[config.mk]
export PLATFORM = ihp-sg13g2
export DESIGN_NAME = store_buffer
export DESIGN_NICKNAME = d
export VERILOG_FILES = /design/src/rtl/store_buffer.sv
export SDC_FILE = /design/constraint.sdc
export NUM_CORES = 1
export LEC_CHECK = 0
export BUFFER_PORTS_ARGS = -buffer_cell sg13g2_buf_2
export CAP_MARGIN = 0
export CORE_AREA = 18 18 333 336
export DETAILED_ROUTE_END_ITERATION = 8
export DIE_AREA = 0 0 351 354
export PLACE_DENSITY = 0.65
export SETUP_SLACK_MARGIN = 0.3
export SYNTH_ARGS = -nofsm -noshare
export SYNTH_HDL_FRONTEND = slang
export SYNTH_SLANG_ARGS = --single-unit
export TNS_END_PERCENT = 100
[constraint.sdc]
create_clock -name clk -period 6.65 [get_ports clk]
set_clock_uncertainty 0.15 [all_clocks]
set_input_delay 0.9975 -clock clk [delete_from_list [all_inputs] [get_ports clk]]
set_output_delay 0.9975 -clock clk [all_outputs]
set_load 0.05 [all_outputs]
[src/rtl/store_buffer.sv]
// Posted-write store buffer between the datapath store path and a single-port data memory.
// Loads own the memory port and forward from the youngest matching buffered store.
module store_buffer #(
  parameter int DEPTH  = 4,
  parameter int ADDR_W = 32,
  parameter int DATA_W = 32
) (
  input  logic                     clk,
  input  logic                     reset,
  input  logic                     st_valid,
  input  logic [ADDR_W-1:0]        st_addr,
  input  logic [DATA_W-1:0]        st_data,
  output logic                     st_ready,
  input  logic                     ld_valid,
  input  logic [ADDR_W-1:0]        ld_addr,
  output logic [DATA_W-1:0]        ld_data,
  output logic                     ld_hit,
  input  logic [DATA_W-1:0]        dm_rdata,
  output logic                     dm_we,
  output logic [ADDR_W-1:0]        dm_addr,
  output logic [DATA_W-1:0]        dm_din,
  output logic [$clog2(DEPTH):0]   count,
  output logic                     empty,
  output logic                     ovf_err
);

  localparam int PW = $clog2(DEPTH);
  localparam int CW = PW + 1;
  localparam logic [CW-1:0] FULL = CW'(DEPTH);

  logic [ADDR_W-1:0] addr_q [DEPTH];
  logic [DATA_W-1:0] data_q [DEPTH];
  logic [PW-1:0]     head, tail;
  logic [CW-1:0]     cnt;
  logic              push, pop;
  logic              fwd_hit;
  logic [DATA_W-1:0] fwd_data;
  logic [PW-1:0]     idx;

  assign st_ready = (cnt != FULL);
  assign empty    = (cnt == '0);
  assign count    = cnt;
  assign push     = st_valid && st_ready;
  assign pop      = !ld_valid && (cnt != '0);

  always_ff @(posedge clk or posedge reset) begin
    if (reset) begin
      head    <= '0;
      tail    <= '0;
      cnt     <= '0;
      ovf_err <= 1'b0;
      for (int unsigned i = 0; i < DEPTH; i++) begin
        addr_q[i] <= '0;
        data_q[i] <= '0;
      end
    end else begin
      if (push) begin
        addr_q[tail] <= st_addr;
        data_q[tail] <= st_data;
        tail         <= tail + PW'(1);
      end
      if (pop)
        head <= head + PW'(1);
      if (push && !pop)
        cnt <= cnt + CW'(1);
      else if (pop && !push)
        cnt <= cnt - CW'(1);
      if (st_valid && !st_ready)
        ovf_err <= 1'b1;
    end
  end

  // Walk oldest to youngest so the last match (nearest tail) wins.
  always_comb begin
    fwd_hit  = 1'b0;
    fwd_data = '0;
    idx      = '0;
    for (int unsigned i = 0; i < DEPTH; i++) begin
      idx = head + PW'(i);
      if ((CW'(i) < cnt) && (addr_q[idx] == ld_addr)) begin
        fwd_hit  = 1'b1;
        fwd_data = data_q[idx];
      end
    end
  end

  assign ld_hit  = ld_valid && fwd_hit;
  assign ld_data = ld_hit ? fwd_data : dm_rdata;

  always_comb begin
    dm_we   = pop;
    dm_addr = '0;
    dm_din  = '0;
    if (ld_valid) begin
      dm_addr = ld_addr;
      dm_din  = data_q[head];
    end else if (cnt != '0) begin
      dm_addr = addr_q[head];
      dm_din  = data_q[head];
    end
  end

endmodule
## Word-level counts from Yosys, hierarchy flattened

Cells that the tools add are included.

- Multiplexer cells: 43
- Magnitude comparators: 10
- $add $sub $neg: 6
- Equal/unequal tests: 5
- Bitwise gates (word level): 5
- Reductions and logical operators: 18

Operators with widths:

| kind | number |
|---|---|
| $mux 32 | 26 |
| $bmux 32 s2 | 8 |
| $bwmux 128 | 2 |
| $eq 32x32->1 | 4 |
| $demux 32 s2 | 1 |
| $ge 3x3->1 const B | 5 |
| $not 2->3 | 5 |
| $logic_and 1x1->1 | 11 |
| $lt 1x3->1 const A | 2 |
| $lt 2x3->1 const A | 2 |
| $mux 3 | 2 |
| $add 2x1->2 const B | 2 |
| $add 2x2->2 const B | 2 |
| $logic_not 1->1 | 4 |
| $mux 1 | 4 |
| $add 3x1->3 const B | 1 |
| $logic_not 3->1 | 1 |
| $lt 3x1->1 const B | 1 |
| $ne 3x3->1 const B | 1 |
| $reduce_bool 3->1 | 1 |
| $sub 3x1->3 const B | 1 |
| $reduce_bool 2->1 | 1 |

- Logic and storage cells: 99
- Output and inout bits: 104
- Flip-flop bits (word level): 264
- Bits of input ports: 132

## Longest topological paths before layout

Gate-level depths: netlist of the first run.

- Word-level depth: 12
- Depth in mapped cells: 17
- Mapped depth without buffers: 10

## Least setup slack after synthesis of the first run

OpenSTA, ideal clock, no wires.

- Path kind: input to output
- From: in ld_addr[22]
- To: out ld_data[10]
- Buffers on the path: 4
- Cell stages on the path: 14
- Data arrival time: 2.742 ns
- Path slack: 2.760 ns
- Path through: buf_1 -> inv_1 -> and3_1 -> nor4_1 -> nand4_1 -> or4_1 -> buf_1 -> nor3_2 -> nand3b_1 -> buf_4 -> buf_8 -> nor3_1 -> or2_1 -> a21oi_1

- Word-level cells in the longest chain between the ends: 8
- Elaborated cells between the ends (all ways): 18
- Those cells by class: 4 x eq/ne; 9 x mux; 5 x reduce/logical

Ends and longest elaborated chain:

| element | RTL line | source |
|---|---|---|
| start: declaration | 15 | `input logic [ADDR_W-1:0] ld_addr,` |
| $eq 32x32->1 | 80 | `if ((CW'(i) < cnt) && (addr_q[idx] == ld_addr)) begin` |
| $logic_and 1x1->1 | 80 |  |
| $mux 1 (4 in a row) | 80 |  |
| $logic_and 1x1->1 | 87 | `assign ld_hit = ld_valid && fwd_hit;` |
| $mux 32 (*) | 88 | `assign ld_data = ld_hit ? fwd_data : dm_rdata;` |
| end: declaration | 16 | `output logic [DATA_W-1:0] ld_data,` |

Mark *: on every way between the ends. The rest lies on a longest branch, timed or not.

## Worst setup path after layout of the first run

- From: reg head[1]
- To: out ld_data[3]

- Word-level cells in the longest chain between the ends: 12
- Elaborated cells between the ends (all ways): 49
- Those cells by class: 3 x add/sub; 4 x eq/ne; 33 x mux; 4 x bitwise; 5 x reduce/logical

Ends and longest elaborated chain:

| element | RTL line | source |
|---|---|---|
| start: declaration | 33 | `logic [PW-1:0] head, tail;` |
| start signal: assignment | 63 | `head <= head + PW'(1);` |
| $add 2x1->2 / $not 2->3 (equally long branches) | 79, 80, 82 |  |
| $not 2->3 (not written as such) / $bmux 32 s2 (equally long branches) | 80, 82 |  |
| $bmux 32 s2 / $mux 32 (equally long branches) | 80 |  |
| $mux 32 (not written as such) | 80 |  |
| $mux 32 (not written as such) / $eq 32x32->1 (equally long branches) | 80 |  |
| $eq 32x32->1 / $logic_and 1x1->1 (equally long branches) | 80 |  |
| $logic_and 1x1->1 / $mux 1 (equally long branches) | 80 |  |
| $mux 1 (3 in a row) | 80 |  |
| $logic_and 1x1->1 | 87 |  |
| $mux 32 (*) | 88 |  |

Mark *: on every way between the ends. The rest lies on a longest branch, timed or not. The select of a mux whose other input is x is not followed.

==> results.py, run 1 <==
metrics = {
    "run_status": {
        "outcome": "completed",
    },
    "global_route": {
        "grt_pass1_vias": 19700,
        "grt_use_total": 0.105,
        "grt_max_degree": 9,
        "antenna_found_initial": 0,
        "grt-ovfl-total": 0,
        "grt_pass1_wl_um": 151000,
    },
    "die": {
        "io_pins": 236,
        "rows": 83,
        "fp.dieW_um": 351,
        "die_h_um": 354,
        "die_area_sq_mm": 0.124,
        "core_region_area_sq_mm": 0.0986,
        "initial_utilization": 0.400,
        "tap_cells": 0,
    },
    "clocking": {
        "htree_levels": 3,
        "postCtsHoldBufs": 0,
        "clock_latency_ns": 0.27,
        "postCtsSetupBuffers": 0,
        "cts_tree": "done",
        "cts.sinks": 264,
        "cts.path.max_buffers": 3,
        "ctsRootBufferMaster": "buf_16",
        "cts_resized": 0,
        "clk_pin_slew_worst_paths_ns": 0.03,
        "numCtsBuffers": 42,
    },
    "detailed_routing": {
        "drt_iter0_drc": 1418,
        "drtAntennaViolNets": 0,
        "vias": 19600,
        "detail_route.wl_per_cell_um": 38.7,
        "via_per_inst": 7.28,
        "topRoutingLayerUsed": "Metal5",
        "wl_metal3_um": 53900,
        "drc": 0,
        "wl_metal4_um": 5180,
        "drt_first_pass_iters": 5,
        "wl_um": 104000,
        "drt-metal2-wl_um": 44400,
    },
    "power_and_ir_drop": {
        "vdd_ir_drop_max_mv": 7.44,
        "p_per_area_mw_per_mm2": 267,
        "leakagePower_uw": 3.76,
    },
    "worst_setup_path": {
        "crit_required_ns": 5.50,
        "cp_max_fo": 8,
        "worstSetupStartpointType": "flop",
        "rr_startpoint": "count[2]",
        "r2r_slack_ns": 4.02,
        "slowest_stage": "nand4_1",
        "cp_data_arrival_time_ns": 4.06,
        "path_class": "reg2out",
        "path_cells": "buf_1 > buf_1 > buf_1 > buf_1 > buf_1 > mux4_1 > xnor2_1 > nand4_1 > nor4_1 > nand4_1 > nand3b_1 > buf_1 > buf_1 > buf_1 > nor3_1 > or2_1 > a21oi_1 > buf_2",
        "crit_top_cell": "buf_1",
        "worstRegToRegCells": 8,
        "end_kind": "output port",
        "slowest_delay_ns": 0.35,
        "r2r_end": "data_q[47]",
    },
    "yosys": {
        "netlist_instances": 2419,
        "syn_nets": 2551,
        "synth.cell_area_sq_mm": 0.0394,
        "avgSynthCellArea_sq_um": 16.3,
        "synth-seq-cells": 264,
        "synth.distinct_cells": 36,
        "ys_seq_area_frac": 0.328,
        "ys_warn_count": 1,
    },
    "layout": {
        "drive_above_1_share": 0.108,
        "syn_to_final_growth_pct": 8.92,
        "multiInputGateArea_sq_mm": 0.0231,
        "fin_util": 0.435,
        "fin_nets": 2821,
        "regArea_sq_mm": 0.0129,
        "n_fill_cell": 5841,
        "antennaDiodeCount": 0,
    },
    "sta": {
        "grt_setup_unrepaired": "no",
        "fmax_mhz": 192,
        "maxSlewHeadroom": 0.651,
        "setup_violations": 0,
        "post-route-min-period_ns": 5.21,
        "whs_ns": 0.154,
        "fanout_violations": 0,
        "maxSlewViolCount": 0,
        "worst_slew_pin_slew_ns": 0.876,
        "hold_viol_final": 0,
        "fin_setup_tns_ns": 0,
        "finalCritPeriodShare": 0.783,
    },
    "worst_hold_path": {
        "hp-class": "reg2reg",
        "holdPathStages": 1,
        "worstHoldStart": "ovf_err",
        "hold_end": "ovf_err",
    },
    "job": {
        "max_cap_viol_count": 0,
    },
    "placement": {
        "dp_hpwl_um": 87000,
        "routabilityCongestion": 0.628,
        "io_buffers": 235,
    },
}
registers in the layout, summed over array words and instances (netlist names):
signal and cells:
count 3, ovf_err 1, data_q 128, addr_q 128, head 2, tail 2
worst max-delay path: cells and delay by family, from the launching register on:
kind,cells,cell delay (ns)
buffers and inverters,9,1.96
AND/OR/NAND/NOR,6,1.17
multiplexers,1,0.19
XOR/XNOR,1,0.15
flip-flops,1,0.23
AO/OA/AOI/OAI,1,0.10
power by group:
part / internal [uW] / switching, uW / total (uW)
clock: 1070 / 519 / 1590
sequential: 3260 / 546 / 3810
combinational: 2740 / 3320 / 6070
total: 7070 / 4390 / 11500
logic make-up (layout without fill, tap and decap cells):
group	Yosys count	after routing	share of synthesized area
DFF	264	264	0.328
AOI/OAI and AO/OA	412	412	0.100
muxes	560	560	0.285
buffers and inverters	371	646	0.0845
and+or+nand+nor	708	708	0.163
xor gates and xnor gates	104	104	0.0383
worst max path at each step:
stage / from / end / slack (ns) / cells past startpoint
finish: head[1] / ld_data[3] / 1.44 / 18
global route: head[1] / ld_data[31] / 1.17 / 18
CTS: head[1] / ld_data[3] / 1.49 / 18
detailed placement: head[1] / ld_data[3] / 1.82 / 18
global placement: ld_addr[24] / ld_data[25] / 1.90 / 16
floorplan: reset / addr_q[0] / 0.84 / 1
area by class of cell:
class                      instances  area share
clock buffer                      49      0.0518
sequential                       264       0.301
multi-input combinational       1784       0.539
timing repair buffer             520      0.0978
inverter                          77     0.00989
synthesized netlist by cell type (all sizes together):
cell type	number	area, sq um
nor2b	80	726
and2	19	172
nand2	93	679
a221oi	18	261
or3	2	25.4
nand4	45	490
inv	77	425
xnor2	102	1480
and4	10	145
xor2	2	29.0
a22oi	52	564
mux2	506	9180
nand3	126	1140
nand3b	4	50.8
nor2	83	602
dfrbpq	264	12900
or4	9	131
nor4	36	425
buf	294	2910
a21oi	159	1450
nand2b	50	454
and3	6	76.2
or2	77	699
nor3	68	624
a21o	7	88.9
o21ai	176	1600
mux4	54	2060
stage by stage:
step	setup WS, ns	cells	power, uW	area, sq um
CTS	1.49	2694	11300	42900
floorplan	0.836	2419	8320	39400
finish	1.44	2694	11500	42900
global placement	1.90	2645	9630	40700
global route	1.17	2694	12000	42900
detailed placement	1.82	2645	9730	40700
layer usage:
| layer | up-vias | GRT usage |
|---|---|---|
| Metal3 | 866 | 0.199 |
| Metal1 | 9381 | - |
| Metal2 | 9300 | 0.216 |
| Metal4 | 58 | 0.00267 |
| Metal5 | - | 0.00140 |
layout by cell type (no fill, tap or decap), drive strengths merged:
cell type	count
a21o	7
a21oi	159
a221oi	18
a22oi	52
and2	19
and3	6
and4	10
buf	569
dfrbpq	264
inv	77
mux2	506
mux4	54
nand2	93
nand2b	50
nand3	126
nand3b	4
nand4	45
nor2	83
nor2b	80
nor3	68
nor4	36
o21ai	176
or2	77
or3	2
or4	9
xnor2	102
xor2	2
(Power assumes the default switching activity.)
==> run 2, diff against run 1 <==
- ABC_AREA: not set -> 1
- CORE_AREA: 18 18 333 336 -> 18 18 352 355
- DIE_AREA: 0 0 351 354 -> 0 0 370 373
- PLACE_DENSITY: 0.65 -> 0.66
- clock period: 6.65 -> 4.4 ns (I/O delays scaled with it)
==> run 2 against run 1 <==
  * Power up 57%
  * Register-to-register slack got worse by 1.9 ns
  * Wire length increased by 16%
  * Clock-buffer cell count grew 1
  * Largest power group unchanged
==> results.py, run 2 <==
metrics = {
    "worst_setup_path": {
        "slowest_stage": "nand3_1",
        "end_kind": "output port",
        "r2r_end": "data_q[108]",
        "slowest_delay_ns": 0.28,
        "r2r_slack_ns": 2.07,
        "worstSetupStartpointType": "flop",
        "critPathTopFamily": "buffers and inverters",
        "rr_startpoint": "count[2]",
        "cp.depth": 23,
        "crit_buf_inv": 8,
        "path_class": "reg2out",
        "cp_data_arrival_time_ns": 2.99,
        "cp_max_fo": 8,
        "crit_top_cell": "nor2_2",
        "crit_required_ns": 3.59,
        "worstRegToRegCells": 10,
        "path_cells": "buf_4 > buf_2 > buf_1 > buf_1 > nand2_1 > o21ai_1 > nand2_2 > nand2_2 > xnor2_1 > nand2_2 > nor2_2 > nand2_1 > nor2_2 > nand3_1 > nand2_2 > nor2_2 > nor2_2 > buf_8 > buf_16 > buf_1 > nor2_2 > a21oi_2 > buf_2",
    },
    "placement": {
        "io_buffers": 235,
        "routabilityCongestion": 0.575,
        "dp_hpwl_um": 101000,
    },
    "yosys": {
        "yosysTopAreaCellShare": 0.292,
        "avgSynthCellArea_sq_um": 11.8,
        "synth-compound-area-share": 0.124,
        "ys_warn_count": 1,
        "netlist_instances": 3753,
        "synth.distinct_cells": 32,
        "synth-seq-cells": 264,
        "synth_comb_area_leader": "simple AND/OR/NAND/NOR gates",
        "yosysTopAreaCell": "dfrbpq_1",
        "synth_xor_xnor_area_share": 0.0210,
        "syn_nets": 3885,
        "ys_top_cells_by_count": "1074 x nand2_1, 446 x o21ai_1, 380 x nor2_1",
        "ys_seq_area_frac": 0.292,
        "ys.flop_type": "dfrbpq_1",
        "synth_area_leaders": "dfrbpq_1 29%, nand2_1 18%, o21ai_1 9.1%, nor2_1 6.2%, nand3_1 5.4%",
        "synth_mux_area_frac": 0,
        "yosys.area_share.simple": 0.441,
        "synth.cell_area_sq_mm": 0.0443,
        "synth_most_common_cell": "nand2_1",
    },
    "job": {
        "max_cap_viol_count": 0,
    },
    "power_and_ir_drop": {
        "leakagePower_uw": 4.15,
        "vdd_ir_drop_max_mv": 24.3,
        "p_per_area_mw_per_mm2": 377,
    },
    "global_route": {
        "antenna_found_initial": 0,
        "grt_pass1_vias": 24900,
        "grt_use_total": 0.111,
        "grt_pass1_wl_um": 177000,
        "grt-ovfl-total": 0,
        "grt_max_degree": 9,
    },
    "sta": {
        "hold_viol_final": 0,
        "worst_slew_pin_slew_ns": 0.726,
        "fmax_mhz": 263,
        "grt_setup_unrepaired": "no",
        "fanout_violations": 0,
        "maxSlewViolCount": 0,
        "whs_ns": 0.137,
        "maxSlewHeadroom": 0.710,
        "finalCritPeriodShare": 0.863,
        "setup_violations": 0,
        "fin_setup_tns_ns": 0,
        "post-route-min-period_ns": 3.80,
    },
    "layout": {
        "mostFrequentLayoutCells": "1074 x nand2_1, 446 x o21ai_1, 380 x nor2_1",
        "antennaDiodeCount": 0,
        "final_common_cell": "nand2_1",
        "fin_nets": 4304,
        "multiInputGateArea_sq_mm": 0.0259,
        "syn_to_final_growth_pct": 7.73,
        "drive_above_1_share": 0.160,
        "regArea_sq_mm": 0.0129,
        "n_fill_cell": 7225,
    },
    "detailed_routing": {
        "detail_route.wl_per_cell_um": 28.9,
        "drtAntennaViolNets": 0,
        "topRoutingLayerUsed": "Metal5",
        "vias": 25800,
        "drt_first_pass_iters": 7,
        "wl_metal3_um": 55900,
        "wl_um": 121000,
        "drt_iter0_drc": 1736,
        "wl_metal4_um": 7910,
        "drc": 0,
        "via_per_inst": 6.19,
        "drt-metal2-wl_um": 56000,
    },
    "worst_hold_path": {
        "hp-class": "reg2reg",
        "holdPathStages": 2,
        "hold_end": "data_q[3]",
        "worstHoldStart": "data_q[3]",
    },
    "run_status": {
        "outcome": "completed",
    },
    "die": {
        "die_h_um": 373,
        "fp.dieW_um": 370,
        "io_pins": 236,
        "rows": 88,
        "initial_utilization": 0.399,
        "tap_cells": 0,
        "die_area_sq_mm": 0.138,
        "core_region_area_sq_mm": 0.111,
    },
    "clocking": {
        "htree_levels": 3,
        "ctsRootBufferMaster": "buf_16",
        "numCtsBuffers": 43,
        "cts.sinks": 264,
        "clock_latency_ns": 0.28,
        "cts_tree": "done",
        "clk_pin_slew_worst_paths_ns": 0.03,
        "cts.path.max_buffers": 3,
    },
}
## run 2: cell types whose count changed after synthesis, sizes merged, moves of 34 or more
cell | before | now
nand3 | 126 | 262
mux2 | 506 | 0
nor2b | 80 | 155
nor2 | 83 | 443
mux4 | 54 | 0
or2 | 77 | 1
inv | 77 | 235
a22oi | 52 | 5
o21ai | 176 | 446
nand2 | 93 | 1240
xnor2 | 102 | 63
buf | 294 | 260
## run 2: per-layer routing
metal   vias up  track usage
Metal2    12000        0.253
Metal1    13000            -
Metal5        -      0.00261
Metal4       47      0.00710
Metal3      855        0.187
## run 2: power by group
part           internal [uW]  switching [uW]
registers               4770             561
clock network           1650             794
logic                   3430            6800
total                   9850            8160
## run 2: cells by family after synthesis
group | count (synthesis)
AOI/OAI and AO/OA | 584
xor gates and xnor gates | 64
buffers and inverters | 495
DFF | 264
and+or+nand+nor | 2346
## run 2: tightest hold or removal path: stages, from the launching register on
cell and delay, ns:
dfrbpq_1 0.17, nand2_1 0.04, o21ai_1 0.04
## run 2: area by class of cell
class | instances | area share
Sequential cell | 264 | 0.271
Inverter | 235 | 0.0272
Clock buffer | 50 | 0.0475
Clock inverter | 2 | 0.000266
Timing Repair Buffer | 634 | 0.110
Multi-Input combinational cell | 2994 | 0.544
## run 2: per-stage QoR
step | total power [uW] | setup slack, ns | area (sq um) | utilization | cells
6_report | 18000 | 0.604 | 47700 | 0.430 | 4179
3_3_place_gp | 15200 | 0.597 | 45200 | 0.407 | 4115
3_5_place_dp | 15300 | 0.498 | 45200 | 0.407 | 4115
5_1_grt | 19100 | 0.313 | 47700 | 0.430 | 4179
4_1_cts | 17800 | 0.301 | 47700 | 0.429 | 4176
2_1_floorplan | 13200 | 1.13 | 44300 | - | 3753
## run 2: repair_timing
item | 4_1_cts | 5_1_grt
resized for setup | 0 | 16
setup buffers | 9 | 3
endpoints found under the hold margin | 0 | 0
pin swaps | 4 | 2
endpoints found under the setup margin | 31 | 33
hold buffers | 0 | 0
## run 2: worst max-delay path by stage
stage,start,slack [ns],end
floorplan,reset,1.13,addr_q[0]
global placement,head[0],0.60,ld_data[11]
detailed placement,head[0],0.50,ld_data[5]
CTS,head[0],0.30,ld_data[11]
global route,head[0],0.31,ld_data[5]
finish,head[0],0.60,ld_data[9]
==> run 3, diff against run 2 <==
- ABC_AREA: 1 -> 0
- CORE_AREA: 18 18 352 355 -> 18 18 333 336
- DIE_AREA: 0 0 370 373 -> 0 0 351 354
- PLACE_DENSITY: 0.66 -> 0.67
==> run 3 against run 2 <==
  * Worst setup slack got worse by 0.17 ns
  * Wire length is 12% lower
  * Combinational power down 8%
  * Critical path depth shrank 7
  * First-iteration DRC count fell by 15%
  * Die area is 10% lower
  * Sequential share of layout area is 2.7 points higher
  * Register-to-register slack got worse by 0.27 ns
==> results.py, run 3 (synthesis results as in run 1) <==
metrics = {
    "die": {
        "die_h_um": 354,
        "fp.dieW_um": 351,
        "rows": 83,
        "core_region_area_sq_mm": 0.0986,
        "die_area_sq_mm": 0.124,
        "initial_utilization": 0.400,
        "tap_cells": 0,
        "io_pins": 236,
    },
    "placement": {
        "routabilityCongestion": 0.669,
        "dp_hpwl_um": 88000,
        "placed_cells": 2657,
        "io_buffers": 235,
    },
    "power_and_ir_drop": {
        "p_clk_frac": 0.138,
        "p_per_area_mw_per_mm2": 404,
        "p_total_uw": 17500,
        "leakagePower_uw": 3.74,
        "p_comb_frac": 0.535,
        "p_sw_frac": 0.386,
        "intPower_uw": 10700,
        "vdd_ir_drop_max_mv": 5.16,
        "seqPwrFrac": 0.328,
        "p_switching_uw": 6750,
    },
    "clocking": {
        "clock_latency_ns": 0.28,
        "cts.path.max_buffers": 3,
        "htree_levels": 3,
        "cts_tree": "done",
        "cts.sinks": 264,
        "ctsRootBufferMaster": "buf_16",
        "clk_pin_slew_worst_paths_ns": 0.03,
        "numCtsBuffers": 42,
    },
    "detailed_routing": {
        "drc": 0,
        "wl_um": 106000,
        "drtAntennaViolNets": 0,
        "detail_route.wl_per_cell_um": 38.8,
        "vias": 19900,
        "via_per_inst": 7.29,
        "drt_first_pass_iters": 5,
        "drt_iter0_drc": 1478,
    },
    "sta": {
        "hold_viol_final": 0,
        "finalCritPeriodShare": 0.902,
        "grt_setup_unrepaired": "yes",
        "maxSlewViolCount": 0,
        "fanout_violations": 0,
        "maxSlewHeadroom": 0.712,
        "post-route-min-period_ns": 3.97,
        "fin_setup_tns_ns": 0,
        "setup_violations": 0,
        "fmax_mhz": 252,
        "worst_slew_pin_slew_ns": 0.722,
    },
    "worst_setup_path": {
        "worstSetupStartpointType": "flop",
        "cp_data_arrival_time_ns": 3.16,
        "crit_required_ns": 3.59,
        "cp_max_fo": 8,
        "worstRegToRegCells": 9,
        "r2r_slack_ns": 1.80,
        "r2r_end": "data_q[102]",
        "path_class": "reg2out",
        "endpoint": "ld_data[28]",
        "startpoint": "head[0]",
        "rr_startpoint": "count[0]",
        "end_kind": "output port",
    },
    "global_route": {
        "grt_pass1_vias": 19900,
        "grt_max_degree": 9,
        "antenna_found_initial": 0,
        "grt-ovfl-total": 0,
        "grt_use_total": 0.107,
        "grt_pass1_wl_um": 153000,
    },
    "layout": {
        "syn_to_final_growth_pct": 9.99,
        "final_common_cell": "mux2_1",
        "drive_above_1_share": 0.121,
        "antennaDiodeCount": 0,
        "fin_nets": 2853,
        "multiInputGateArea_sq_mm": 0.0232,
        "finalNonFillerCells": 2726,
        "regArea_sq_mm": 0.0129,
        "mostFrequentLayoutCells": "505 x mux2_1, 282 x buf_1, 262 x dfrbpq_1",
        "n_fill_cell": 5842,
    },
    "worst_hold_path": {
        "holdPathStages": 1,
        "hp-class": "reg2reg",
    },
    "run_status": {
        "outcome": "completed",
    },
    "job": {
        "max_cap_viol_count": 0,
    },
}
[run 3: stage by stage]
| step | util | hold slack (ns) | worst slack, ns | cell area (sq um) |
|---|---|---|---|---|
| CTS | 0.438 | 0.138 | 0.307 | 43200 |
| global placement | 0.414 | 0.131 | 0.531 | 40900 |
| global route | 0.439 | 0.152 | 0.281 | 43400 |
| finish | 0.439 | 0.137 | 0.430 | 43400 |
| detailed placement | 0.414 | 0.128 | 0.456 | 40900 |
| floorplan | - | 0.157 | 1.13 | 39400 |
[run 3: power groups by stage]
| stage | combinational [uW] | sequential, uW | clock [uW] |
|---|---|---|---|
| after floorplan | 7200 | 5340 | 0 |
| after global placement | 8970 | 5670 | 0 |
| after detailed placement | 9070 | 5740 | 0 |
| after CTS | 9130 | 5720 | 2410 |
| after global routing | 9870 | 5860 | 2500 |
| final | 9360 | 5740 | 2410 |
[run 3: layer usage]
layer | vias up | routed length [um] | GRT usage
Metal1 | 9465 | - | -
Metal2 | 9387 | 44300 | 0.221
Metal3 | 945 | 54700 | 0.201
Metal4 | 84 | 6060 | 0.00531
Metal5 | - | 824 | 0.00176
[run 3: timing repair]
action | 4_1_cts | 5_1_grt
setup buffers | 11 | 9
pin swaps | 4 | 7
hold endpoints to repair | 0 | 0
setup endpoints to repair | 32 | 32
hold buffers | 0 | 0
gates resized for setup | 2 | 12
[run 3: how the worst min path moves through the flow]
stage	from	end	slack (ns)
floorplan	data_q[33]	data_q[33]	0.16
global placement	ovf_err	ovf_err	0.13
detailed placement	ovf_err	ovf_err	0.13
CTS	ovf_err	ovf_err	0.14
global route	ovf_err	ovf_err	0.15
finish	ovf_err	ovf_err	0.14
[run 3: critical path: stages (launching register included)]
cell and delay, ns:
dfrbpq_2 0.28, buf_4 0.17, buf_1 0.17, mux4_1 0.32, xnor2_1 0.21, nand4_1 0.19
or2_1 0.22, nand2b_1 0.14, nor4_2 0.15, buf_2 0.16, nor2_1 0.05, a21o_1 0.19
buf_2 0.13, buf_1 0.14, a21oi_1 0.11, a21oi_1 0.09, buf_2 0.15
[run 3: final cells by class]
| type | instances | area share |
|---|---|---|
| inverters | 77 | 0.00984 |
| flip-flops and latches | 264 | 0.298 |
| multi-input cells | 1784 | 0.534 |
| repair buffers | 552 | 0.106 |
| clock buffers | 49 | 0.0513 |
